--- config.mk ---
export PLATFORM = asap7
export DESIGN_NAME = graphene_cam_tracker
export DESIGN_NICKNAME = d
export VERILOG_FILES = /design/src/rtl/graphene_cam_tracker.sv
export SDC_FILE = /design/constraint.sdc
export NUM_CORES = 2
export LEC_CHECK = 0
export BUFFER_PORTS_ARGS = -buffer_cell BUFx2_ASAP7_75t_R
export CORE_MARGIN = 2
export CORE_UTILIZATION = 55
export CORNER = TC
export CTS_BUF_LIST = BUFx2_ASAP7_75t_R
export DETAILED_ROUTE_END_ITERATION = 6
export PLACE_DENSITY = 0.79
export REMOVE_ABC_BUFFERS = 1
export SLEW_MARGIN = 25
export SYNTH_ARGS = -nofsm -noshare
export SYNTH_HDL_FRONTEND = slang
export SYNTH_SLANG_ARGS = --single-unit
--- constraint.sdc ---
# times in ps, capacitances in fF
create_clock -name clk -period 8240 [get_ports clk]
set_input_delay 412 -clock clk [delete_from_list [all_inputs] [get_ports clk]]
set_output_delay 412 -clock clk [all_outputs]
set_load 0.5 [all_outputs]
--- src/rtl/graphene_cam_tracker.sv ---
// graphene_cam_tracker: search/write initiator for the Graphene hot-row CAM.
// Keeps one Misra-Gries counter per CAM entry plus a spillover counter.
// Each accepted row key is searched in the CAM. A hit bumps that entry's counter.
// A miss replaces the lowest entry whose count equals the spillover value,
// or bumps the spillover counter when no such entry exists.
// Optional feature macro: TRACKER_STATS_EN adds hit/miss/replace statistics.
module graphene_cam_tracker #(
   parameter int WORD_SIZE   = 16,
   parameter int ENTRY_WIDTH = 7,
   parameter int ROW_NUM     = 68,
   parameter int COUNT_WIDTH = 16,
   parameter logic [COUNT_WIDTH-1:0] THRESHOLD = 16'd1024
) (
   input  logic                   clk,
   input  logic                   reset,
   input  logic                   req_valid,
   output logic                   req_ready,
   input  logic [WORD_SIZE-1:0]   req_key,
   input  logic                   win_reset,
   output logic                   hot_valid,
   output logic [WORD_SIZE-1:0]   hot_key,
   output logic [COUNT_WIDTH-1:0] spill_count,
   output logic [WORD_SIZE-1:0]   cam_data_in,
   output logic [ENTRY_WIDTH-1:0] cam_addr_in,
   output logic                   cam_read_en,
   output logic                   cam_write_en,
   output logic                   cam_search_en,
   output logic                   cam_reset,
   input  logic                   cam_match,
   input  logic [ENTRY_WIDTH-1:0] cam_addr_out
`ifdef TRACKER_STATS_EN
   ,
   output logic [COUNT_WIDTH-1:0] stat_hits,
   output logic [COUNT_WIDTH-1:0] stat_misses,
   output logic [COUNT_WIDTH-1:0] stat_replaces
`endif
);

   typedef enum logic [2:0] {IDLE, SRCH, EVAL, WR, CLR} state_t;

   state_t                 state_reg;
   logic [WORD_SIZE-1:0]   key_reg;
   logic [COUNT_WIDTH-1:0] cnt_reg [ROW_NUM];
   logic [COUNT_WIDTH-1:0] spill_reg;
   logic [ENTRY_WIDTH-1:0] cand_reg;
   logic                   cam_reset_reg;

   logic [ROW_NUM-1:0]     cand_hit;
   logic                   cand_any;
   logic [ENTRY_WIDTH-1:0] cand_idx;
   logic                   hit_ok;
   logic                   upd_en;
   logic [ENTRY_WIDTH-1:0] upd_idx;
   logic [COUNT_WIDTH-1:0] upd_old;
   logic [COUNT_WIDTH-1:0] upd_new;
   logic                   hot_fire;

   function automatic logic [COUNT_WIDTH-1:0] sat_inc(input logic [COUNT_WIDTH-1:0] v);
      return (&v) ? v : v + 1'b1;
   endfunction

   assign req_ready   = (state_reg == IDLE) && !win_reset;
   assign cam_read_en = 1'b0;
   // The CAM is also held in reset for as long as the tracker is.
   assign cam_reset   = cam_reset_reg | reset;
   assign spill_count = spill_reg;

   // An entry is a replacement candidate when its count equals the spillover value.
   generate
      for (genvar gi = 0; gi < ROW_NUM; gi++) begin : g_cand
         assign cand_hit[gi] = (cnt_reg[gi] == spill_reg);
      end
   endgenerate

   // Priority-select the lowest candidate index.
   always_comb begin
      cand_idx = '0;
      for (int i = ROW_NUM - 1; i >= 0; i--) begin
         if (cand_hit[i]) cand_idx = ENTRY_WIDTH'(i);
      end
   end
   assign cand_any = |cand_hit;

   // The CAM result is sampled live in EVAL: it appears one cycle after the search.
   assign hit_ok = cam_match && (cam_addr_out < ENTRY_WIDTH'(ROW_NUM));

   // Select the single counter update of this cycle: hit increment or replacement install.
   always_comb begin
      upd_en  = 1'b0;
      upd_idx = '0;
      upd_old = '0;
      if (state_reg == EVAL && hit_ok) begin
         upd_en  = 1'b1;
         upd_idx = cam_addr_out;
         upd_old = cnt_reg[cam_addr_out];
      end else if (state_reg == WR) begin
         upd_en  = 1'b1;
         upd_idx = cand_reg;
         upd_old = spill_reg;
      end
   end
   assign upd_new  = sat_inc(upd_old);
   // A saturated count does not change, so it can never re-fire.
   assign hot_fire = upd_en && (upd_new == THRESHOLD) && (upd_new != upd_old);

   // Control FSM with registered CAM controls and hot event.
   always_ff @(posedge clk or posedge reset) begin
      if (reset) begin
         state_reg     <= IDLE;
         key_reg       <= '0;
         cand_reg      <= '0;
         cam_search_en <= 1'b0;
         cam_write_en  <= 1'b0;
         cam_addr_in   <= '0;
         cam_data_in   <= '0;
         cam_reset_reg <= 1'b0;
         hot_valid     <= 1'b0;
         hot_key       <= '0;
      end else begin
         cam_search_en <= 1'b0;
         cam_write_en  <= 1'b0;
         cam_addr_in   <= '0;
         cam_data_in   <= '0;
         cam_reset_reg <= 1'b0;
         hot_valid     <= 1'b0;
         if (win_reset) begin
            // Drop whatever is in flight and clear the CAM next cycle.
            state_reg     <= CLR;
            cam_reset_reg <= 1'b1;
         end else begin
            case (state_reg)
               IDLE: begin
                  if (req_valid) begin
                     key_reg       <= req_key;
                     cam_search_en <= 1'b1;
                     cam_data_in   <= req_key;
                     state_reg     <= SRCH;
                  end
               end
               SRCH: state_reg <= EVAL;
               EVAL: begin
                  if (!hit_ok && cand_any) begin
                     cam_write_en <= 1'b1;
                     cam_addr_in  <= cand_idx;
                     cam_data_in  <= key_reg;
                     cand_reg     <= cand_idx;
                     state_reg    <= WR;
                  end else begin
                     state_reg <= IDLE;
                  end
               end
               default: state_reg <= IDLE;
            endcase
            if (hot_fire) begin
               hot_valid <= 1'b1;
               hot_key   <= key_reg;
            end
         end
      end
   end

   // Entry counters and spillover counter; a window reset clears them all.
   always_ff @(posedge clk or posedge reset) begin
      if (reset) begin
         for (int i = 0; i < ROW_NUM; i++) cnt_reg[i] <= '0;
         spill_reg <= '0;
      end else if (win_reset) begin
         for (int i = 0; i < ROW_NUM; i++) cnt_reg[i] <= '0;
         spill_reg <= '0;
      end else begin
         if (upd_en) cnt_reg[upd_idx] <= upd_new;
         if (state_reg == EVAL && !hit_ok && !cand_any) spill_reg <= sat_inc(spill_reg);
      end
   end

`ifdef TRACKER_STATS_EN
   // Outcome statistics, counted when each outcome is decided.
   always_ff @(posedge clk or posedge reset) begin
      if (reset) begin
         stat_hits     <= '0;
         stat_misses   <= '0;
         stat_replaces <= '0;
      end else if (win_reset) begin
         stat_hits     <= '0;
         stat_misses   <= '0;
         stat_replaces <= '0;
      end else begin
         if (state_reg == EVAL && hit_ok)  stat_hits     <= sat_inc(stat_hits);
         if (state_reg == EVAL && !hit_ok) stat_misses   <= sat_inc(stat_misses);
         if (state_reg == WR)              stat_replaces <= sat_inc(stat_replaces);
      end
   end
`endif

endmodule

==> flow_summary.toml <==
[timing]
slew_headroom_pct = 14.0
setup_tns_ps = 0
fin_ws_ps = 6827
worst_pin_slew_ps = 275
fmax_mhz = 708
finalHoldViolations = 0
fin_skew_ps = 20.6
setup_viol = 0
timing.final.crit_share_pct = 17.2
grt_setup_unrepaired = "false"
period_needed_ps = 1413
maxSlewViolCount = 0

[yosys]
postSynth.asyncResetShare_pct = 100
yosys-top-cells-count = "DFFASRHQNx1 (1173), OAI22x1 (1082), XNOR2x2 (699), BUFx2 (684), INVx1 (673)"
synth_area_um2 = 1110
ys_warn_count = 1
synth_top_cell_area_share_pct = 39.9
syn_inst = 7287
synth_area_leaders = "DFFASRHQNx1 (40%), OAI22x1 (14%), XNOR2x2 (10%), XOR2x2 (5.8%), OA211x2 (5.8%)"
synthFlopType = "DFFASRHQNx1"
synth.distinct_cells = 43
yosysMostFrequentCell = "DFFASRHQNx1"
synth.avg_cell_area_um2 = 0.153
synth-seq-cells = 1173
seq_area_frac_synth_pct = 39.9
synth.largest_area_cell = "DFFASRHQNx1"

[min_path]
min_path_type = "flip-flop to flip-flop"
whs_path_depth = 1

[drt]
dr.pass1.iters = 7
ant_nets = 0
viasPerCell = 9.56
first_iter_violations = 2964
post-route-drc-count = 0
routed_wl_mm = 33.9
wl_per_cell_um = 3.89
vias = 83300

[placed_design]
dp_slack_ps = 6767
portBuffers = 87
place_area_um2 = 1140
finalWeightedCongestion = 0.650
dp_cells = 8319
dpl.hpwl_mm = 21.5

[layout]
drive_gt1_share_pct = 29.8
largest_reg_flops = 1088
fin_area_um2 = 1180
syn2layout_area_growth_pct = 5.99
finish.utilization_pct = 58.6
diodes = 0
fill_cells = 9424
nets = 8194
fin_cells = 8721

[clock_tree]
clockBufferDepth = 3
postCtsSetupRepairBufs = 0
cts_sinks = 1173
clkTransAtPathRegs_ps = 26
cts_tree = "done"
post_cts_resized = 0
insertion_delay_ps = 177
cts_buffers = 203
cts_root_buf = "BUFx2"
h-tree-depth = 4
cts_hold_buf = 0

[run_status]
status = "complete, no violations"

[floorplan]
dieHeight_um = 49.0
start_util_pct = 55.3
die_area_um2 = 2400
core_area_um2 = 2010
ios = 89
die_x_um = 49.0
rows = 166

[setup_path]
crit_type = "input pin to flip-flop"
end_kind = "flip-flop"
worstPathArrival_ps = 1548
cp.depth = 21
slowest_delay_ps = 102
worstSetupStartpointType = "input pin"
cp_cell_sequence = "BUFx8 > BUFx24 > BUFx3 > BUFx6f > BUFx24 > NAND2x1 > OA211x2 > OR3x1 > AND3x1 > OR3x1 > AND3x1 > OA21x2 > OA21x2 > OA222x2 > AND3x1 > AND5x2 > NAND2x1 > AND2x2 > XNOR2x2 > BUFx3 > OAI22x1"
critical_path_buf_inv_count = 6
critical_path.slowest_cell = "BUFx3"
cp_max_fo = 63
rr_worst_depth = 20
required_ps = 8374
crit_top_cell = "AND3x1"
crit_family = "buffers and inverters"

[global_route]
grt_overflow_total = 0
grtUsageTotal_pct = 16.3
grt_max_degree = 153
grt_pass1_vias = 68800
grt_first_pass_wirelength_mm = 47.1

[power_and_ir_drop]
p_leak_nw = 910
power_density_nw_per_um2 = 198
peakVddDrop_mv = 0.0961

[run]
drv_cap = 0
[logic make-up after synthesis]
| logic type | share of synthesized area [%] |
|---|---|
| flip-flops | 39.9 |
| other | 0.00786 |
| XOR/XNOR | 15.9 |
| AO/OA/AOI/OAI | 22.8 |
| buffers and inverters | 7.64 |
| AND/OR/NAND/NOR | 13.7 |
[worst reg2reg max path, delay by kind of cell (launching register included)]
family | cells | stage delay, ps
and+or+nand+nor | 14 | 453
xor gates and xnor gates | 2 | 126
buffers and inverters | 3 | 157
AOI/OAI and AO/OA | 1 | 40
DFF | 1 | 69
[per-stage QoR]
stage | total power [mW] | hold slack, ps
floorplan | 0.122 | 54.7
global placement | 0.131 | 57.1
detailed placement | 0.132 | 58.1
CTS | 0.229 | 57.1
global route | 0.239 | 59.4
finish | 0.233 | 58.1
[area by class of cell]
| class | instances | area [um^2] | area share [%] |
|---|---|---|---|
| inverter | 674 | 29.7 | 2.51 |
| clock inverter | 46 | 2.89 | 0.245 |
| multi-input combinational | 4691 | 583 | 49.4 |
| tap | 416 | 12.1 | 1.03 |
| clock buffer | 298 | 21.7 | 1.84 |
| timing repair buffer | 249 | 34.1 | 2.89 |
| tie | 1174 | 51.4 | 4.35 |
| sequential | 1173 | 445 | 37.7 |
[cell usage in the layout, fill, tap and decap left out, types with 372 or more instances in the layout]
cell type / Yosys / routed
BUFx2: 684 / 382
DFFASRHQNx1: 1173 / 1173
INVx1: 673 / 668
NAND2x1: 622 / 622
OA211x2: 549 / 549
OAI22x1: 1082 / 1082
OR3x1: 372 / 372
TIEHIx1: 1 / 1173
XNOR2x2: 699 / 699
XOR2x2: 403 / 403
[routing by layer]
layer  GRT usage [%]  vias to the layer above  routed length, um
M3              31.8                    10300              16000
M7            0.0508                        -                 18
M5              4.73                       71               1490
M1                 -                    26100                  -
M6                 0                        9                 54
M4              8.30                     1066               7410
M2              35.7                    45800               8960
[where the power goes]
group | switching (mW) | total [mW] | internal, mW
registers | 0.000362 | 0.0932 | 0.0927
logic | 0.0254 | 0.0380 | 0.0119
clock network | 0.0648 | 0.102 | 0.0371
[path summary, 6_finish.rpt]
path	startpoint	slack (ps)	to
worst min-delay path	cand_reg[4]	58	cand_reg[4]
worst min register to register	cand_reg[4]	58	cand_reg[4]
max in group asynchronous	reset	7512	cnt_reg[814]
worst max register to register	spill_count[3]	7375	spill_count[5]
worst max-delay path	cam_addr_out[1]	6827	cnt_reg[785]
min in group asynchronous	reset	249	cnt_reg[503]
Power figures use the tool's default switching activity.
